<file path="config.mk">
export PLATFORM = asap7
export DESIGN_NAME = tmds_decoder
export DESIGN_NICKNAME = d
export VERILOG_FILES = /design/src/rtl/tmds_pkg.sv /design/src/rtl/tmds_symbol_decode.sv /design/src/rtl/tmds_decoder.sv
export SDC_FILE = /design/constraint.sdc
export NUM_CORES = 1
export LEC_CHECK = 0
export BUFFER_PORTS_ARGS = -buffer_cell BUFx2_ASAP7_75t_R
export CAP_MARGIN = 20
export CORE_UTILIZATION = 55
export CORNER = WC
export DETAILED_ROUTE_END_ITERATION = 6
export GPL_ROUTABILITY_DRIVEN = 0
export GPL_TIMING_DRIVEN = 0
export PLACE_DENSITY = 0.78
export RECOVER_POWER = 50
export SKIP_CTS_REPAIR_TIMING = 1
export SYNTH_ARGS = -nofsm -noshare
export SYNTH_HDL_FRONTEND = slang
export SYNTH_HIERARCHICAL = 1
export SYNTH_MINIMUM_KEEP_SIZE = 0
export SYNTH_SLANG_ARGS = --single-unit
</file>
<file path="constraint.sdc">
# times in ps, capacitances in fF
create_clock -name clk -period 1310 [get_ports clk]
set_input_delay 262 -clock clk [delete_from_list [all_inputs] [get_ports clk]]
set_output_delay 262 -clock clk [all_outputs]
set_load 1 [all_outputs]
</file>
<file path="src/rtl/tmds_pkg.sv">
// Shared TMDS definitions: control-token codes, control values, alignment FSM states
// and the running-disparity alarm limit.
package tmds_pkg;

  localparam logic [9:0] TOK_CTL0 = 10'b1101010100;
  localparam logic [9:0] TOK_CTL1 = 10'b0010101011;
  localparam logic [9:0] TOK_CTL2 = 10'b0101010100;
  localparam logic [9:0] TOK_CTL3 = 10'b1010101011;

  typedef enum logic [1:0] {
    CTL_00 = 2'd0,
    CTL_01 = 2'd1,
    CTL_10 = 2'd2,
    CTL_11 = 2'd3
  } control_t;

  typedef enum logic [1:0] {
    SEARCH  = 2'd0,
    CONFIRM = 2'd1,
    LOCKED  = 2'd2
  } align_state_t;

  localparam int DISP_LIMIT = 16;

endpackage

</file>
<file path="src/rtl/tmds_symbol_decode.sv">
// Combinational TMDS symbol decode: 10-bit word to control token or 8-bit video byte.
module tmds_symbol_decode (
  input  logic [9:0] sym,
  output logic       enable,
  output logic [1:0] control,
  output logic [7:0] data
);
  import tmds_pkg::*;

  logic [7:0] d;

  always_comb begin
    enable  = 1'b0;
    control = CTL_00;
    data    = 8'h00;
    // Undo the optional inversion before unwinding the XOR/XNOR chain.
    d       = sym[9] ? ~sym[7:0] : sym[7:0];
    case (sym)
      TOK_CTL0: control = CTL_00;
      TOK_CTL1: control = CTL_01;
      TOK_CTL2: control = CTL_10;
      TOK_CTL3: control = CTL_11;
      default: begin
        enable    = 1'b1;
        data[0]   = d[0];
        data[7:1] = sym[8] ? (d[7:1] ^ d[6:0]) : ~(d[7:1] ^ d[6:0]);
      end
    endcase
  end

endmodule

</file>
<file path="src/rtl/tmds_decoder.sv">
// TMDS channel decoder: bit-slip word alignment on control tokens plus symbol decode.
// Optional running-disparity checker enabled by defining TMDS_DISPARITY_CHECK_EN.
module tmds_decoder #(
  parameter int LOCK_CNT     = 8,
  parameter int SLIP_WAIT    = 32,
  parameter int LOSS_TIMEOUT = 4096
) (
  input  logic       clk,
  input  logic       rst,
  input  logic [9:0] raw_in,
  input  logic       raw_valid,
  output logic [7:0] data,
  output logic [1:0] control,
  output logic       enable,
  output logic       valid,
  output logic       locked,
  output logic [3:0] offset,
  output logic       disp_err
);
  import tmds_pkg::*;

  localparam int MISS_W = $clog2(SLIP_WAIT);
  localparam int RUN_W  = $clog2(LOCK_CNT + 1);
  localparam int IDLE_W = $clog2(LOSS_TIMEOUT);
  localparam logic [MISS_W-1:0] MISS_LAST = MISS_W'(SLIP_WAIT - 1);
  localparam logic [RUN_W-1:0]  RUN_LOCK  = RUN_W'(LOCK_CNT);
  localparam logic [IDLE_W-1:0] IDLE_LAST = IDLE_W'(LOSS_TIMEOUT - 1);

  align_state_t      state, state_nxt;
  logic [3:0]        offset_nxt;
  logic [MISS_W-1:0] miss, miss_nxt;
  logic [RUN_W-1:0]  run, run_nxt;
  logic [IDLE_W-1:0] idle, idle_nxt;
  logic [9:0]        prev_raw;
  logic [19:0]       cat_p0;
  logic [9:0]        window_p0;
  logic              dec_enable;
  logic [1:0]        dec_control;
  logic [7:0]        dec_data;

  // Stage p0: select the 10-bit window from the previous and current words.
  assign cat_p0    = {raw_in, prev_raw};
  assign window_p0 = 10'(cat_p0 >> offset);

  tmds_symbol_decode u_symbol_decode (
    .sym     (window_p0),
    .enable  (dec_enable),
    .control (dec_control),
    .data    (dec_data)
  );

  always_comb begin
    state_nxt  = state;
    offset_nxt = offset;
    miss_nxt   = miss;
    run_nxt    = run;
    idle_nxt   = idle;
    if (raw_valid) begin
      case (state)
        SEARCH: begin
          if (!dec_enable) begin
            state_nxt = CONFIRM;
            run_nxt   = RUN_W'(1);
            miss_nxt  = '0;
          end else begin
            miss_nxt = miss + 1'b1;
            if (miss_nxt == MISS_LAST) begin
              offset_nxt = (offset == 4'd9) ? 4'd0 : offset + 4'd1;
              miss_nxt   = '0;
            end
          end
        end
        CONFIRM: begin
          if (!dec_enable) begin
            run_nxt = run + 1'b1;
            if (run_nxt == RUN_LOCK) begin
              state_nxt = LOCKED;
              idle_nxt  = '0;
            end
          end else begin
            state_nxt = SEARCH;
            miss_nxt  = '0;
          end
        end
        LOCKED: begin
          if (!dec_enable) begin
            idle_nxt = '0;
          end else begin
            idle_nxt = idle + 1'b1;
            if (idle_nxt == IDLE_LAST) begin
              state_nxt = SEARCH;
              miss_nxt  = '0;
            end
          end
        end
        default: state_nxt = SEARCH;
      endcase
    end
  end

  // Stage p1: alignment state and registered decode outputs.
  always_ff @(posedge clk) begin
    if (rst) begin
      state    <= SEARCH;
      offset   <= 4'd0;
      miss     <= '0;
      run      <= '0;
      idle     <= '0;
      prev_raw <= 10'd0;
      locked   <= 1'b0;
      valid    <= 1'b0;
      data     <= 8'h00;
      control  <= 2'b00;
      enable   <= 1'b0;
    end else begin
      state  <= state_nxt;
      offset <= offset_nxt;
      miss   <= miss_nxt;
      run    <= run_nxt;
      idle   <= idle_nxt;
      locked <= (state_nxt == LOCKED);
      valid  <= raw_valid && (state == LOCKED);
      if (raw_valid) begin
        prev_raw <= raw_in;
        data     <= dec_data;
        control  <= dec_control;
        enable   <= dec_enable;
      end
    end
  end

`ifdef TMDS_DISPARITY_CHECK_EN
  localparam logic signed [6:0] DISP_LIM = 7'(DISP_LIMIT);

  function automatic logic disp_over_limit(input logic signed [6:0] v);
    return (v > DISP_LIM) || (v < -DISP_LIM);
  endfunction

  logic signed [6:0] disp, disp_upd;
  logic [3:0]        ones;

  always_comb begin
    ones = 4'd0;
    for (int i = 0; i < 10; i++) ones = ones + {3'd0, window_p0[i]};
    disp_upd = disp + $signed({2'b00, ones, 1'b0}) - 7'sd10;
  end

  always_ff @(posedge clk) begin
    if (rst) begin
      disp     <= '0;
      disp_err <= 1'b0;
    end else begin
      disp_err <= 1'b0;
      if (raw_valid) begin
        if (!dec_enable) begin
          disp <= '0;
        end else if (state == LOCKED) begin
          if (disp_over_limit(disp_upd)) begin
            disp_err <= 1'b1;
            disp     <= '0;
          end else begin
            disp <= disp_upd;
          end
          if (state_nxt != LOCKED) disp <= '0;
        end
      end
    end
  end
`else
  assign disp_err = 1'b0;
`endif

endmodule
</file>
<file path="asap7_excerpts/config.mk">
# Excerpt of asap7/config.mk
# The design's config.mk overrides what is set with ?=.
export DONT_USE_CELLS          = *x1p*_ASAP7* *xp*_ASAP7*
export DONT_USE_CELLS          += SDF* ICG*
export PLACE_DENSITY ?= 0.60
export MIN_ROUTING_LAYER       ?= M2
export MIN_CLK_ROUTING_LAYER   ?= M4
export MAX_ROUTING_LAYER       ?= M7
</file>
<file path="asap7_excerpts/tech.lef">
# Excerpt of asap7/lef/asap7_tech_1x_201209.lef
LAYER M2
  TYPE ROUTING ;
  DIRECTION HORIZONTAL ;
  WIDTH 0.018 ;
  PITCH 0.045 0.036 ;
END M2
LAYER M3
  TYPE ROUTING ;
  DIRECTION VERTICAL ;
  PITCH 0.036 ;
  WIDTH 0.018 ;
END M3
LAYER M4
  TYPE ROUTING ;
  DIRECTION HORIZONTAL ;
  PITCH 0.048 ;
  WIDTH 0.024 ;
END M4
LAYER M5
  TYPE ROUTING ;
  DIRECTION VERTICAL ;
  PITCH 0.048 ;
  WIDTH 0.024 ;
END M5
LAYER M6
  TYPE ROUTING ;
  DIRECTION HORIZONTAL ;
  PITCH 0.064 ;
  WIDTH 0.032 ;
END M6
LAYER M7
  TYPE ROUTING ;
  DIRECTION VERTICAL ;
  PITCH 0.064 ;
  WIDTH 0.032 ;
  TYPE ROUTING ;
  DIRECTION VERTICAL ;
END M7
# Excerpt of asap7/lef/asap7sc7p5t_28_R_1x_220121a.lef
SITE asap7sc7p5t
  CLASS CORE ;
  SIZE 0.054 BY 0.270 ;
END asap7sc7p5t
</file>
<file path="asap7_excerpts/setRC.tcl">
# Excerpt of asap7/setRC.tcl
# Resistance in kohm and capacitance in fF, per um of wire. Final timing uses extracted values instead.
set_layer_rc -layer M2 -resistance 4.62311E-02 -capacitance 1.84542E-01
set_layer_rc -layer M3 -resistance 3.63251E-02 -capacitance 1.53955E-01
set_layer_rc -layer M4 -resistance 2.03083E-02 -capacitance 1.89434E-01
set_layer_rc -layer M5 -resistance 1.93005E-02 -capacitance 1.71593E-01
set_layer_rc -layer M6 -resistance 1.18619E-02 -capacitance 1.76146E-01
set_layer_rc -layer M7 -resistance 1.25311E-02 -capacitance 1.47030E-01
set_wire_rc -signal -resistance 3.23151E-02 -capacitance 1.73323E-01
set_wire_rc -clock -resistance 5.13971E-02 -capacitance 1.44549E-01
</file>
<file path="asap7_excerpts/cells.lib">
/* An excerpt, not the whole library; the values are those that the flow read. It holds, for a
   selection of cell families, the type with the most instances after synthesis of the first run.
   Some cells of the worst setup path after layout of the first run are included. Delay tables are
   given for some arcs of that path. The other tables are samples, cut to their first index points.
   Units and nominal conditions, the same in each file, are given once. Other cells, attributes and
   tables are omitted. */
/* asap7/lib/NLDM/asap7sc7p5t_INVBUF_RVT_SS_nldm_220122.lib.gz */
library (asap7sc7p5t_INVBUF_RVT_SS_nldm_211120) {
  delay_model : table_lookup;
  capacitive_load_unit (1,ff);
  leakage_power_unit : "1pW";
  time_unit : "1ps";
  voltage_unit : "1V";
  nom_temperature : 100;
  nom_voltage : 0.63;
  operating_conditions (PVT_0P63V_100C) {
    process : 1;
    temperature : 100;
    voltage : 0.63;
  }
  lu_table_template (delay_template_7x7_x1) {
    variable_1 : input_net_transition;
    variable_2 : total_output_net_capacitance;
  }
  cell (BUFx2_ASAP7_75t_R) {
    area : 0.0729;
    pin (Y) {
      direction : output;
      function : "A";
      timing () {
        related_pin : "A";
        timing_sense : positive_unate;
        timing_type : combinational;
        cell_rise (delay_template_7x7_x1) {
          index_1 ("5, 10, 20, 40, 80, 160, 320");
          index_2 ("1.44, 2.88, 5.76, 11.52, 23.04, 46.08, 92.16");
          values ( \
            "24.4071, 29.7048, 39.3654, 58.0474, 95.0163, 168.819, 316.285", \
            "26.3042, 31.6256, 41.1868, 59.9505, 96.839, 170.67, 318.201", \
            "29.897, 35.1704, 44.8399, 63.53, 100.531, 174.337, 321.807", \
            "36.702, 41.9959, 51.6744, 70.2806, 107.291, 181.112, 328.579", \
            "46.8935, 52.3365, 62.1418, 80.8792, 117.768, 191.583, 339.081", \
            "60.9308, 66.7068, 76.5867, 95.437, 132.318, 205.994, 353.48", \
            "79.8397, 86.3696, 96.8407, 115.442, 152.355, 226.391, 373.977" \
          );
        }
      }
    }
    pin (A) {
      direction : input;
      capacitance : 0.5065;
      rise_capacitance : 0.5065;
      fall_capacitance : 0.506375;
    }
  }
  cell (INVx1_ASAP7_75t_R) {
    area : 0.04374;
    leakage_power () {
      value : 707.158;
    }
    pin (Y) {
      direction : output;
      function : "!A";
    }
    pin (A) {
      direction : input;
      capacitance : 0.578766;
      rise_capacitance : 0.578766;
      fall_capacitance : 0.578112;
    }
  }
}
/* asap7/lib/NLDM/asap7sc7p5t_OA_RVT_SS_nldm_211120.lib.gz */
library (asap7sc7p5t_OA_RVT_SS_nldm_211120) {
  lu_table_template (delay_template_7x7_x1) {
    variable_1 : input_net_transition;
    variable_2 : total_output_net_capacitance;
  }
  power_lut_template (power_template_7x7_x1) {
    variable_1 : input_transition_time;
    variable_2 : total_output_net_capacitance;
  }
  cell (OA211x2_ASAP7_75t_R) {
    area : 0.11664;
    leakage_power () {
      value : 2244.72;
    }
    pin (Y) {
      direction : output;
      function : "(A1 * B * C) + (A2 * B * C)";
      internal_power () {
        related_pin : "C";
        when : "(!A1 * A2 * B)";
        rise_power (power_template_7x7_x1) {
          index_1 ("5, 10");
          index_2 ("1.44, 2.88");
          values ( \
            "0.144204, 0.147983", \
            "0.143526, 0.147316" \
          );
        }
      }
    }
    pin (A1) {
      direction : input;
      capacitance : 0.452518;
      rise_capacitance : 0.450054;
      fall_capacitance : 0.452518;
    }
    pin (A2) {
      direction : input;
      capacitance : 0.481403;
      rise_capacitance : 0.481403;
      fall_capacitance : 0.480953;
    }
    pin (B) {
      direction : input;
      capacitance : 0.364942;
      rise_capacitance : 0.364942;
      fall_capacitance : 0.359935;
    }
    pin (C) {
      direction : input;
      capacitance : 0.375156;
      rise_capacitance : 0.375156;
      fall_capacitance : 0.368269;
    }
  }
  cell (OA21x2_ASAP7_75t_R) {
    area : 0.10206;
    pin (Y) {
      direction : output;
      function : "(A1 * B) + (A2 * B)";
      timing () {
        related_pin : "A2";
        timing_sense : positive_unate;
        timing_type : combinational;
        cell_rise (delay_template_7x7_x1) {
          index_1 ("5, 10, 20, 40, 80, 160, 320");
          index_2 ("1.44, 2.88, 5.76, 11.52, 23.04, 46.08, 92.16");
          values ( \
            "29.5848, 35.3592, 45.4641, 64.3641, 101.466, 175.329, 322.85", \
            "31.1378, 36.9426, 47.0642, 66.0335, 103.02, 176.994, 324.393", \
            "34.4244, 40.1702, 50.2731, 69.1992, 106.305, 180.182, 327.698", \
            "40.7443, 46.4653, 56.5357, 75.4078, 112.544, 186.43, 333.962", \
            "50.5105, 56.3339, 66.6191, 85.5884, 122.577, 196.467, 344.012", \
            "64.0367, 69.9439, 80.5234, 99.415, 136.62, 210.302, 357.714", \
            "82.2653, 89.0499, 99.8085, 118.842, 156.047, 230.186, 377.94" \
          );
        }
      }
    }
    pin (A1) {
      direction : input;
      capacitance : 0.513005;
      rise_capacitance : 0.508331;
      fall_capacitance : 0.513005;
    }
    pin (A2) {
      direction : input;
      capacitance : 0.542924;
      rise_capacitance : 0.542924;
      fall_capacitance : 0.542145;
    }
    pin (B) {
      direction : input;
      capacitance : 0.531608;
      rise_capacitance : 0.531608;
      fall_capacitance : 0.525547;
    }
  }
}
/* asap7/lib/NLDM/asap7sc7p5t_SEQ_RVT_SS_nldm_220123.lib */
library (asap7sc7p5t_SEQ_RVT_SS_nldm_220123) {
  power_lut_template (passive_power_template_7x1) {
    variable_1 : input_transition_time;
  }
  cell (DFFHQNx1_ASAP7_75t_R) {
    area : 0.2916;
    leakage_power () {
      value : 3148.24;
    }
    pin (QN) {
      direction : output;
      function : "IQN";
    }
    pin (CLK) {
      direction : input;
      capacitance : 0.446638;
      rise_capacitance : 0.446567;
      fall_capacitance : 0.446638;
      internal_power () {
        when : "(!D * !QN)";
        fall_power (passive_power_template_7x1) {
          index_1 ("5, 10, 20");
          values ( \
            "0.451302, 0.449199, 0.445102" \
          );
        }
      }
    }
    pin (D) {
      direction : input;
      capacitance : 0.524726;
      rise_capacitance : 0.524726;
      fall_capacitance : 0.518657;
    }
    ff (IQN,IQNN) {
      clocked_on : "CLK";
      next_state : "!D";
    }
  }
}
/* asap7/lib/NLDM/asap7sc7p5t_SIMPLE_RVT_SS_nldm_211120.lib.gz */
library (asap7sc7p5t_SIMPLE_RVT_SS_nldm_211120) {
  lu_table_template (delay_template_7x7_x1) {
    variable_1 : input_net_transition;
    variable_2 : total_output_net_capacitance;
  }
  cell (NAND2x1_ASAP7_75t_R) {
    area : 0.08748;
    leakage_power () {
      value : 1019.9;
    }
    pin (Y) {
      direction : output;
      function : "(!A) + (!B)";
      timing () {
        related_pin : "B";
        timing_sense : negative_unate;
        timing_type : combinational;
        cell_fall (delay_template_7x7_x1) {
          index_1 ("5, 10, 20, 40, 80, 160, 320");
          index_2 ("0.72, 1.44, 2.88, 5.76, 11.52, 23.04, 46.08");
          values ( \
            "9.04854, 12.295, 18.7377, 31.3295, 56.5121, 106.926, 207.685", \
            "10.6959, 13.9157, 20.2713, 32.9274, 58.1465, 108.504, 209.284", \
            "13.6523, 17.3212, 23.6727, 36.3268, 61.5266, 111.892, 212.49", \
            "17.6222, 22.6604, 30.5918, 43.5317, 68.4885, 118.522, 219.377", \
            "22.5577, 29.4689, 40.4363, 56.6554, 82.4762, 132.469, 232.882", \
            "28.3729, 38.0318, 53.0942, 75.6394, 108.877, 159.779, 261.03", \
            "34.65, 47.8183, 68.7592, 99.8869, 144.873, 213.552, 318.866" \
          );
        }
      }
    }
    pin (A) {
      direction : input;
      capacitance : 0.924899;
      rise_capacitance : 0.924899;
      fall_capacitance : 0.89242;
    }
    pin (B) {
      direction : input;
      capacitance : 0.924444;
      rise_capacitance : 0.924352;
      fall_capacitance : 0.924444;
    }
  }
}
</file>
# Use of the excerpt's cells after synthesis of the first run

Instances and area:

| cell             | number | total area (um^2) |
|---|---|---|
| NAND2x1          | 54     | 4.724 |
| OA211x2          | 53     | 6.182 |
| INVx1            | 53     | 2.318 |
| DFFHQNx1         | 50     | 14.580 |
| BUFx2            | 48     | 3.499 |
| OA21x2           | 22     | 2.245 |
| other types (39) | 206    | 23.022 |
| total            | 486    | 56.570 |

# Slew, load and delay along the final worst setup path of the first run

With extracted wires. A load is pins plus wire; the timer also models wire resistance, so a delay can differ from the table's value at that load.

Kind: input -> register
Arrival at the input port: 262.0 ps

Arcs:

| cell    | arc   | transitions | wire delay to the input (ps) | slew at the input (ps) | output load (fF) | arc delay (ps) |
|---|---|---|---|---|---|---|
| BUFx2   | A->Y  | rise->rise  | 0.0                          | 0.1                    | 2.27             | 25.4 |
| NAND2x1 | B->Y  | rise->fall  | 0.6                          | 22.8                   | 0.99             | 15.7 |
| OA211x2 | B->Y  | fall->fall  | 0.1                          | 23.5                   | 0.63             | 55.3 |
| AO21x1  | B->Y  | fall->fall  | 0.0                          | 20.1                   | 2.17             | 43.4 |
| OAI21x1 | A2->Y | fall->rise  | 0.4                          | 30.7                   | 1.25             | 24.7 |
| AO22x1  | A2->Y | rise->rise  | 0.1                          | 37.8                   | 0.57             | 40.4 |
| BUFx2   | A->Y  | rise->rise  | 0.0                          | 18.1                   | 9.50             | 55.6 |
| AND2x4  | B->Y  | rise->rise  | 1.5                          | 76.4                   | 0.53             | 41.2 |
| AND5x1  | C->Y  | rise->rise  | 0.0                          | 12.4                   | 8.06             | 105.8 |
| AOI21x1 | A2->Y | rise->fall  | 1.2                          | 131.4                  | 5.19             | 58.8 |
| NAND2x1 | B->Y  | fall->rise  | 1.3                          | 76.1                   | 2.37             | 46.6 |
| OA21x2  | A2->Y | rise->rise  | 0.1                          | 58.2                   | 1.93             | 47.1 |
| OAI21x1 | B->Y  | rise->fall  | 0.1                          | 23.6                   | 3.12             | 28.1 |
| BUFx3   | A->Y  | fall->fall  | 0.5                          | 41.8                   | 7.02             | 48.6 |
| AO21x1  | B->Y  | fall->fall  | 0.3                          | 31.8                   | 1.44             | 42.2 |
| AO33x2  | A3->Y | fall->fall  | 0.2                          | 23.2                   | 0.63             | 64.2 |

Data arrival time: 1011.7 ps
Required time: 1403.0 ps
Path slack: 391.3 ps

==> results of run 1 <==
-- worst paths after layout --
kind,start,end,cells past startpoint
setup reg to reg,offset[1],idle[7],16
hold / removal,enable,enable,1
hold reg to reg,enable,enable,1
setup / recovery,raw_in[2],idle[7],16
-- registers in the layout, indices dropped and copies added, names as in the netlist --
signal and cells:
control 2, locked 1, prev_raw 10, enable 1, valid 1, state 2
idle 12, miss 5, run 4, data 8, offset 4
-- cell usage in the layout (no fill, tap or decap), types with 3 or more instances in the layout --
cell type / count
AND2x2: 9
AND3x1: 16
AND4x1: 8
AND5x1: 3
AO21x1: 23
AO221x1: 3
AO22x1: 3
AOI211x1: 9
AOI21x1: 18
BUFx2: 85
BUFx3: 5
DFFHQNx1: 50
INVx1: 54
NAND2x1: 54
NOR2x1: 17
NOR3x1: 3
OA211x2: 53
OA21x2: 22
OAI21x1: 15
OR2x2: 8
OR3x1: 24
OR4x1: 5
OR5x1: 3
XNOR2x2: 10
-- through the flow --
stage / utilization / hold WS, ps
after floorplan: - / 84.6
after global placement: 0.603 / 86.6
after detailed placement: 0.603 / 88.8
after CTS: 0.613 / 87.3
after global routing: 0.609 / 90.9
final: 0.609 / 87.5
-- report_power, final --
part,leakage [nW],internal [mW],switching (mW),total (mW)
registers,133,0.0368,0.000880,0.0379
clock network,18.6,0.0107,0.0125,0.0232
logic,634,0.00912,0.00786,0.0176
-- cells by family (layout without fill, tap and decap cells) --
kind of cell | count (synthesis) | in the layout | share of synthesized area
buffers and inverters | 114 | 151 | 0.133
AOI/OAI and AO/OA | 155 | 155 | 0.320
DFF | 50 | 50 | 0.258
xor gates and xnor gates | 11 | 11 | 0.0312
other | 1 | 1 | 0.000773
and+or+nand+nor | 155 | 155 | 0.257
-- layer usage --
layer	vias to the layer above	GRT usage	part of all wire
M7	-	0	0
M6	0	0	0
M5	0	0.0228	0.026
M4	29	0.0167	0.089
M3	235	0.189	0.51
M2	2370	0.203	0.38
M1	1745	-	-
-- layout make-up --
class                           count  area, um2  area share
Timing Repair Buffer               29       2.11      0.0344
Clock inverter                      1      0.117     0.00190
Tie cell                            1     0.0437    0.000712
Clock buffer                        7      0.919      0.0150
Buffer                             60       4.88      0.0795
Sequential cell                    50       14.6       0.237
Multi-Input combinational cell    321       34.3       0.558
Tap cell                           74       2.16      0.0351
Inverter                           54       2.36      0.0384
==> flow_results.org, run 1 <==
** STA
- For this run, the top clock speed supported by timing is 1090 MHz.
- Setup clock skew after layout :: 10.9 ps
- Hold violation count in the final report :: 0
- RSZ-0062 raised after global routing :: false
- Measured against its own limit, the worst slew margin works out to 0.589.
- Of the available clock period, the critical path in the final layout requires 0.701.
- For the pin with the worst max-slew slack, the measured transition is 131 ps.
- Sum Neg Setup Slack :: 0 ps
- Final critical-path required period :: roughly 920 ps
- Final number of max-transition violations :: 0
- Setup violations remaining at the end of the flow were counted as 0.
- The worst path meets setup with 391 ps of slack.

** Synthesis
- The most common cell in the synthesized netlist is NAND2x1.
- Area fraction of the dominant cell type after synthesis :: 0.258
- Yosys printed 33 warnings.
- Largest area contributor in the netlist :: DFFHQNx1
- Async set-or-reset flop fraction in the synthesized netlist :: 0
- The share of the Yosys chip area taken by registers is 0.258.
- The number of nets handed over by synthesis was 499.
- Synthesis handed over a netlist of 486 instances.
- Number of distinct standard cells referenced by the synthesized netlist :: 45
- Syn_area_per_cell :: approximately 0.12 um2
- Post-Syn Area :: 56.6 um2
- Synthesis inferred 50 register bits.
- In the synthesized netlist the dominant register cell turns out to be DFFHQNx1.
- Ranked by total cell area, the synthesized netlist is headed by DFFHQNx1 26%, OA211x2 11%, NAND2x1 8.4%, BUFx2 6.2%, INVx1 4.1%.
- In the synthesized netlist, the cells that appear most often are 54 x NAND2x1, 53 x INVx1, 53 x OA211x2.

** Clock tree
- Total clock sinks :: 50
- The clock passes through at most 2 buffers.
- The root buffer cell chosen for the clock tree is BUFx2.
- Max H-tree Level :: 2
- Clock transition time at the flip-flop clock pins of the worst setup and hold paths :: 78 ps
- The later pin in the worst-skew pair is clocked with a latency of between 90 and 100 ps.
- Buffers inserted during clock tree synthesis total 5.
- TritonCTS built the clock tree.

** Pwr
- The worst-case IR drop observed on VDD is 0.548 mV.
- After layout, the design draws a total of between 70 and 80 uW.
- The analysis attributes to cell leakage a power of 786 nW.
- Cell Pwr Density :: 1280 nW/um2

** Cells and area
- From synthesis to final layout, the design area changed by 8.61%.
- Excluding fillers, the count of instances in the completed layout stands at 597.
- At the end of the flow, the number of nets in the layout was 535.
- Fraction of layout instances using a drive strength above 1 :: 0.405
- The finished cells cover 61.4 um2.
- Fill cells :: about 570
- Ant. Diodes :: 0

** Detailed routing
- Number of vias per cell after detailed routing :: 7.34
- M4 wire len :: 96 um
- Total number of vias :: approximately 4400
- For this block, wires on M2 add up to 405 um.
- Routed length on M3 :: 549 um
- The detailed router finished its first iteration with about 130 violations.
- Final routed wire length divided by cell count :: 1.81 um
- Initial DRT Pass Iterations :: 4
- Final antenna-violating net count :: 0
- After detailed routing, the number of remaining DRC violations is 0.
- For this block, the routed nets add up to 1080 um of wire.

** Critical path
- Data on the critical path is required at its endpoint by around 1400 ps.
- The critical path goes through BUFx2 -> NAND2x1 -> OA211x2 -> AO21x1 -> OAI21x1 -> AO22x1 -> BUFx2 -> AND2x4 -> AND5x1 -> AOI21x1 -> NAND2x1 -> OA21x2 -> OAI21x1 -> BUFx3 -> AO21x1 -> AO33x2.
- For this run, the slowest stage of the critical path takes 106 ps.
- Cell type group with the largest total delay on the critical path :: compound AO/OA/AOI/OAI gates
- Element type at the critical path end :: flip-flop
- At the worst endpoint, the arrival time is approximately 1000 ps.
- Together, buffers and inverters on the worst path number 3.
- Register-to-register setup slack :: roughly 390 ps
- STA classifies the critical path startpoint as an input pin.
- Along the worst path, the maximum fanout reaches 10.
- CP max-delay cell :: AND5x1
- By startpoint and endpoint, the worst setup path is classified as input pin to flip-flop.

** Placed design
- Buffers added on ports :: 29
- Once placement finished, the instance area stood at 60.8 um2.
- After legalization and detailed placement, the total HPWL measured roughly 840 um.
- OpenSTA, run right after detailed placement, puts the worst setup slack at ~330 ps.
- Total instance count after detailed placement :: 589

** Global route
- The number of global-route vias before repair is 3991.
- First-pass GRT wire length :: 1780 um
- For this run the aggregate overflow at the end of global routing stands at 0.
- Maximum number of pins on one net before global-route repair :: 17
- Across every metal layer, demand over resource in global routing totals 0.0892.

** Floorplanning
- Top Ports :: 31
- Die outline area :: roughly 150 um2
- Horiz. Die Dim :: 12.1 um
- Initial core utilization :: 0.561
- Area of the core region :: 101 um2
- Rows :: 37
- Vertical die dimension :: 12.1 um

** Flow run
- Max-capacitance violation count :: 0

** Outcome
- Status :: finished, final reports clean

** Worst hold path
- Hold Path Class :: flip-flop to flip-flop
(Power assumes the default switching activity.)
==> inputs of run 2 (changes only) <==
==> constraint.sdc (replaced) <==
# times in ps, capacitances in fF
create_clock -name clk -period 870 [get_ports clk]
set_input_delay 174 -clock clk [delete_from_list [all_inputs] [get_ports clk]]
set_output_delay 174 -clock clk [all_outputs]
set_load 1 [all_outputs]
==> run 2 against run 1 <==
  * Clock skew increased by 0.13 ps
  * Critical endpoint unchanged
  * Combinational power up 52%
  * Setup slack lost 370 ps
==> flow_results.org, run 2 (same netlist as run 1, synthesis figures left out) <==
** Critical path
- Critical-path cell list :: BUFx2 -> BUFx2 -> OA211x2 -> AO21x1 -> OAI21x1 -> AO21x1 -> BUFx3 -> AND4x1 -> AND5x1 -> BUFx6f -> AOI21x1 -> NAND2x1 -> OA21x2 -> OAI21x1 -> BUFx6f -> AO21x1 -> AO33x2
- Register-to-register setup slack :: 23 ps (-369 ps)
- Buf+Inv Stages, Crit Path :: 5 (+2)
- The count of cells along the worst register-to-register path is 17 (+1).
- STA classifies the critical path endpoint as a flip-flop.
- WP data required :: 965 ps (-438 ps)
- By startpoint and endpoint, the worst setup path is classified as flip-flop to flip-flop.
- Broken down by cell family, the worst path's largest delay share belongs to compound AO/OA/AOI/OAI gates.
- Crit-path most repeated cell :: AO21x1
- Worst EP arrival :: 942 ps (-69 ps)
- Maximum single-stage delay on the critical path :: 116 ps (+10 ps)
- Startpoint types :: flip-flop
- The largest individual stage delay along the critical path comes from the cell DFFHQNx1.
- The number of cells on the critical path came to 17 (+1).
- Max FO, Critical Path :: 10 (unchanged)

** Pwr
- Power spent charging and discharging nets :: 32.1 uW (+51%)
- The design internal power is 85.6 uW (+51%).
- The power per standard cell area came to 1900 nW/um2 (+49%).
- The static power due to leakage came to 810 nW (+3.1%).
- Peak supply drop :: 0.824 mV (+50%)
- Portion of total power attributed to sequential cells :: 0.480 (about the same)
- The relative contribution of combinational cells to total power came to 0.225 (about the same).
- Switching Share :: 0.271 (+0.00109)
- Power share of the clock group :: 0.295 (about the same)

** Worst hold path
- The cell depth of the worst min-delay path is 1 (unchanged).
- Hold Path Class :: flip-flop to flip-flop

** Floorplanning
- Rows :: 37 (unchanged)
- The area inside the core boundary was 101 um2 (unchanged).
- Top Ports :: 31 (unchanged)
- Initial core utilization :: 0.561 (unchanged)
- The y dimension of the die came to 12.1 um (unchanged).
- Die outline area :: 147 um2 (unchanged)
- Horiz. Die Dim :: 12.1 um (unchanged)

** Global route
- The layer flagged by global routing as most heavily used is M2.
- The overall fraction of global-route tracks in use is 0.0892 (unchanged).
- Maximum number of pins on one net before global-route repair :: 17 (unchanged)
- First-pass GRT wire length :: 1780 um (unchanged)
- GRT Residual Overflow :: 0 (unchanged)
- The global routing usage on M2 came to 0.203 (unchanged).
- The M4 track utilization from global routing was 0.0167 (unchanged).
- Number of global-route vias before repair :: 3991 (unchanged)
- The M3 track utilization from global routing is 0.189 (unchanged).

** Clock tree
- The number of buffers created by CTS came to 5 (unchanged).
- CTS max path bufs :: 2 (unchanged)
- The root buffer cell chosen for the clock tree is BUFx2.
- The number of levels the H-tree was split into is 2 (unchanged).
- Clock transition time at the flip-flop clock pins of the worst setup and hold paths :: 79 ps (about the same)
- Clk Latency, worst-skew pair :: 92 ps (about the same)
- The number of clock sinks is 50 (unchanged).
- TritonCTS built the clock tree.

** Cells and area
- Ranked by flip-flop count, first place goes to idle.
- Total area of multi-input combinational cells :: 34.5 um2 (+0.55%)
- Fill cells :: 562 (-1.2%)
- Leaving out fill and tap cells, the most frequent cell in the layout is BUFx2.
- The top cell types in the final layout, fill and taps aside, are 84 x BUFx2, 54 x NAND2x1, 53 x OA211x2.
- Final #Nets :: 538 (+0.56%)
- Final standard cell area without fillers :: 62.3 um2 (+1.3%)
- Biggest regs :: idle: 12 flops, prev_raw: 10 flops, data: 8 flops
- Largest register FFs :: 12 (unchanged)
- Final standard cell utilization of the core :: 0.617 (+0.00809)
- The area growth from synthesis to layout is 10.1%.
- The final antenna diode count is 0 (unchanged).
- Sequential cell area :: 14.6 um2 (unchanged)
- Fraction of layout instances using a drive strength above 1 :: 0.416 (+0.0110)

** Outcome
- Status :: finished, final reports clean

** STA
- Total of endpoints with negative setup slack in the final report :: 0 (unchanged)
- The hold violation total from the final report was 0 (unchanged).
- The transition time of the tightest slew-check pin is 113 ps (-18.1 ps).
- Worst hold slack :: 87.4 ps (-0.0195 ps)
- Final critical-path required period :: 847 ps
- The worst clock skew on the final layout is 11.0 ps (+0.125 ps).
- Remaining max-slew budget at the tightest pin :: 0.646 (+0.0567)
- Fmax :: about 1200 MHz
- In the finished design, the share of the clock period the worst path needs comes to 0.973.
- Sum Neg Setup Slack :: 0 ps (unchanged)
- Final number of max-transition violations :: 0 (unchanged)

** Detailed routing
- Total number of vias :: 4373 (-0.14%)
- Initial DRT Pass Iterations :: 4 (unchanged)
- The average wire length per cell after detail routing was 1.78 um (-1.3%).
- Number of DRC violations after detailed-routing iteration 0 :: 143 (+14%)
- Number of design rule violations left after detail routing :: 0 (unchanged)
- Final antenna-violating net count :: 0 (unchanged)
- The average via count per standard cell is 7.29 (-0.64%).
- The routed wire length came to 1070 um (-0.83%).

** Placed design
- Area after DPL :: 60.8 um2 (unchanged)
- The post-detailed-placement half-perimeter wirelength came to 838 um (unchanged).
- Buffers added on ports :: 29 (unchanged)

** Flow run
- Max-capacitance violation count :: 0 (unchanged)
-- run 2: cell count changes in the layout (fill, tap and decap cells not counted) --
cell / previous run / this run
BUFx12f: 0 / 1
INVx2: 0 / 2
AND5x1: 3 / 2
BUFx2: 85 / 84
BUFx4f: 2 / 3
BUFx6f: 2 / 4
INVx1: 54 / 52
AO21x2: 1 / 2
AO21x1: 23 / 22
AND5x2: 0 / 1
-- run 2: power groups by stage --
stage	Clock (mW)	Sequential, mW	Combinational [mW]
floorplan	0	0.0589	0.0223
global placement	0	0.0590	0.0263
detailed placement	0	0.0591	0.0266
CTS	0.0354	0.0570	0.0266
global route	0.0366	0.0571	0.0280
finish	0.0349	0.0569	0.0267
-- run 2: metrics by stage --
stage / total power [mW] / instances / setup slack [ps]
2_1_floorplan: 0.0812 / 486 / 64.8
3_5_place_dp: 0.0856 / 589 / -18.8
5_1_grt: 0.122 / 600 / -0.974
3_3_place_gp: 0.0853 / 589 / -14.0
6_report: 0.119 / 600 / 23.2
4_1_cts: 0.119 / 597 / 0.451
-- run 2: metal layers --
metal	wire [um]	up-vias	share of wire
M7	0	-	0
M5	29	2	0.027
M1	-	1751	-
M6	0	0	0
M3	546	246	0.51
M4	91	34	0.085
M2	402	2340	0.38
-- run 2: worst paths after layout --
kind	to	from
max reg2reg	idle[7]	offset[0]
min	enable	enable
min reg2reg	enable	enable
max	idle[7]	offset[0]
-- run 2: layout make-up --
| type | count | share of cell area |
|---|---|---|
| Inverter | 54 | 0.0384 |
| Buffer | 60 | 0.0845 |
| Timing Repair Buffer | 32 | 0.0375 |
| Multi-Input combinational cell | 321 | 0.553 |
| Clock buffer | 7 | 0.0148 |
| Sequential cell | 50 | 0.234 |
| Tie cell | 1 | 0.000703 |
| Tap cell | 74 | 0.0347 |
| Clock inverter | 1 | 0.00187 |
-- run 2: worst register-to-register path: stages, from the launching register on --
cell	delay, ps
DFFHQNx1	116
BUFx2	44
BUFx2	43
OA211x2	68
AO21x1	38
OAI21x1	21
AO21x1	33
BUFx3	35
AND4x1	52
AND5x1	66
BUFx6f	36
AOI21x1	32
NAND2x1	46
OA21x2	46
OAI21x1	30
BUFx6f	42
AO21x1	40
AO33x2	64
==> inputs of run 3 (changes only) <==
--- a/config.mk
+++ b/config.mk
@@ -13,7 +13,7 @@
 export GPL_ROUTABILITY_DRIVEN = 0
 export GPL_TIMING_DRIVEN = 0
 export PLACE_DENSITY = 0.78
-export RECOVER_POWER = 50
+export RECOVER_POWER = 25
 export SKIP_CTS_REPAIR_TIMING = 1
 export SYNTH_ARGS = -nofsm -noshare
 export SYNTH_HDL_FRONTEND = slang
==> run 3 against run 2 <==
  * Die area stayed put
  * Global-route usage is the same
  * Clock-buffer cell count stayed put
  * Cell count stayed put
  * Non-clock buffer count unchanged
  * Via count is 0.18% lower
  * Setup slack improved by 1.7 ps
  * Sequential power barely moved
  * Critical path type unchanged
  * Largest cell class unchanged
  * Largest power group unchanged
==> flow_results.org, run 3 (same netlist as run 1, synthesis figures left out) <==
** STA
- The max-slew violation total from the final report is 0 (unchanged).
- The transition time of the tightest slew-check pin is 110 ps (-3.35 ps).
- Setup clock skew after layout :: 11.2 ps (+0.231 ps)
- The time the worst path needs with I/O delays and setup is 845 ps (-1.72 ps).
- Sum Neg Setup Slack :: 0 ps (unchanged)
- Total of endpoints with negative setup slack in the final report :: 0 (unchanged)
- The post-route fraction of the period consumed by the critical path came to 0.971 (-0.00198).
- Hold violation count in the final report :: 0 (unchanged)
- Least setup slack across all paths after layout :: 24.9 ps (+1.72 ps)
- Remaining max-slew budget at the tightest pin :: 0.656 (+0.0105)
- The maximum clock frequency came to 1180 MHz (+0.20%).

** Pwr
- Cell Pwr Density :: 1900 nW/um2 (about the same)
- Total power :: 119 uW (about the same)
- The static power due to leakage came to 811 nW (+0.21%).
- The peak ir drop on the vdd network is 0.824 mV (about the same).

** Placed design
- The post-place setup slack came to -18.8 ps (unchanged).
- Buffers added on ports :: 29 (unchanged)
- HPWL after detailed placement :: 838 um (unchanged)

** Global route
- The M4 track utilization from global routing came to 0.0167 (unchanged).
- GRT Residual Overflow :: 0 (unchanged)
- Maximum number of pins on one net before global-route repair :: 17 (unchanged)
- M2 track demand over resource :: 0.203 (unchanged)
- After global routing, the most crowded layer is M2.
- The first-pass GRT wire length was 1780 um (unchanged).
- Total global routing track utilization :: 0.0892 (unchanged)
- M3 track demand over resource in global routing :: 0.189 (unchanged)
- The number of global-route vias before repair is 3991 (unchanged).

** Flow run
- Max-capacitance violation count :: 0 (unchanged)

** Cells and area
- Most used cells in the layout excluding fill and tap cells :: 83 x BUFx2, 54 x NAND2x1, 53 x OA211x2
- Counting flops per register, the top entry is idle.
- Fill cells :: 562 (unchanged)
- The largest registers in the layout are idle: 12 flops, prev_raw: 10 flops, data: 8 flops.
- The fraction of layout cells with a size suffix above 1 came to 0.418 (+0.00190).
- Ant. Diodes :: 0 (unchanged)
- Leaving out fill and tap cells, the most frequent cell in the layout is BUFx2.
- Synthesis-to-finish area growth :: 10.1% (about the same)
- Largest register FFs :: 12 (unchanged)
- Final #Nets :: 538 (unchanged)
- Final standard cell utilization of the core :: 0.617 (about the same)

** Critical path
- The largest fanout on the critical path came to 10 (unchanged).
- WP data required :: 966 ps (about the same)
- The worst register-to-register path begins at offset[0].
- CP max-delay cell :: DFFHQNx1
- Crit-path most repeated cell :: AO21x1
- The endpoint identified for the worst register-to-register timing path is idle[7].
- Worst EP arrival :: 941 ps (about the same)
- Maximum single-stage delay on the critical path :: 116 ps (about the same)
- In this run the worst setup path begins at offset[0].
- Critical setup path kind :: flip-flop to flip-flop
- The critical path goes through BUFx2 -> BUFx2 -> OA211x2 -> AO21x1 -> OAI21x1 -> AO21x1 -> BUFx3 -> AND4x1 -> AND5x1 -> BUFx6f -> AOI21x1 -> NAND2x1 -> OA21x2 -> OAI21x1 -> BUFx6f -> AO21x1 -> AO33x2.
- Element type at the critical path end :: flip-flop
- Register-to-Register Path Depth :: 17 (unchanged)
- STA classifies the critical path startpoint as a flip-flop.
- Register-to-register setup slack :: 25 ps (+2 ps)

** Clock tree
- Max H-tree Level :: 2 (unchanged)
- Clk Latency, worst-skew pair :: 93 ps (about the same)
- The tree is rooted in a BUFx2.
- Number of CTS-inserted buffers :: 5 (unchanged)
- Total clock sinks :: 50 (unchanged)
- CTS tree :: built
- The clock transition at the registers of the reported paths was 79 ps (about the same).
- CTS max path bufs :: 2 (unchanged)

** Floorplanning
- The overall die width was 12.1 um (unchanged).
- The initial core utilization was 0.561 (unchanged).
- Rows :: 37 (unchanged)
- Vertical die dimension :: 12.1 um (unchanged)
- Area of the core region :: 101 um2 (unchanged)
- Top Ports :: 31 (unchanged)
- The die outline area was 147 um2 (unchanged).

** Detailed routing
- The total number of vias is 4365 (-0.18%).
- The number of search-and-repair iterations in the first detailed-routing pass is 4 (unchanged).
- Number of design rule violations left after detail routing :: 0 (unchanged)
- Final antenna-violating net count :: 0 (unchanged)
- Number of vias per cell after detailed routing :: 7.28 (-0.18%)
- Wire length reported by the detailed router :: 1070 um (-0.19%)
- Final routed wire length divided by cell count :: 1.78 um (-0.19%)
- The number of DRC markers after the initial detailed-route iteration came to 143 (unchanged).

** Worst hold path
- The startpoint identified for the worst hold timing path is enable.
- Hold Path Class :: flip-flop to flip-flop
- The cell depth of the worst min-delay path came to 1 (unchanged).
- The worst hold path terminates at enable.

** Outcome
- Status :: finished, final reports clean
## run 3: changes by cell type in the layout (fill, tap and decap cells not counted)
cell / previous run / this run
BUFx3: 5 / 6
BUFx2: 84 / 83
INVx1: 52 / 51
INVx2: 2 / 3
## run 3: worst max path at each step
stage | end | slack (ps) | cells after the start
2_1_floorplan | idle[7] | 65 | 16
3_3_place_gp | idle[7] | -14 | 17
3_5_place_dp | idle[7] | -19 | 17
4_1_cts | idle[7] | 0.5 | 18
5_1_grt | idle[7] | -1 | 17
6_report | idle[7] | 25 | 17
## run 3: cell type report
class                           count  area (um2)  area share
Clock buffer                        7       0.919      0.0147
Timing Repair Buffer               32        2.33      0.0375
Inverter                           54        2.41      0.0386
Buffer                             60        5.28      0.0847
Multi-Input combinational cell    321        34.5       0.553
Tie cell                            1      0.0437    0.000702
Tap cell                           74        2.16      0.0346
Sequential cell                    50        14.6       0.234
Clock inverter                      1       0.117     0.00187
## run 3: per-layer routing
metal	routed length [um]	vias up
M1	-	1751
M2	394	2322
M3	544	256
M4	100	36
M5	29	0
M6	0	0
M7	0	-
## run 3: through the flow
step	hold slack, ps	cell area [um2]	std cells
floorplan	84.6	56.6	486
finish	87.4	62.3	600
CTS	87.3	61.9	597
global route	90.9	62.3	600
global placement	86.6	60.8	589
detailed placement	88.8	60.8	589
## run 3: power breakdown
| part | internal (mW) | total, mW | switching (mW) | leakage [nW] |
|---|---|---|---|---|
| clock | 0.0161 | 0.0349 | 0.0188 | 18.6 |
| sequential | 0.0555 | 0.0569 | 0.00132 | 133 |
| combinational | 0.0140 | 0.0266 | 0.0120 | 660 |
## run 3: critical path, delay by kind of cell (launching register included)
family | cells | cell delay, ps
buffers and inverters | 5 | 199
flip-flops | 1 | 116
AND/OR/NAND/NOR | 3 | 162
AO/OA/AOI/OAI | 9 | 370
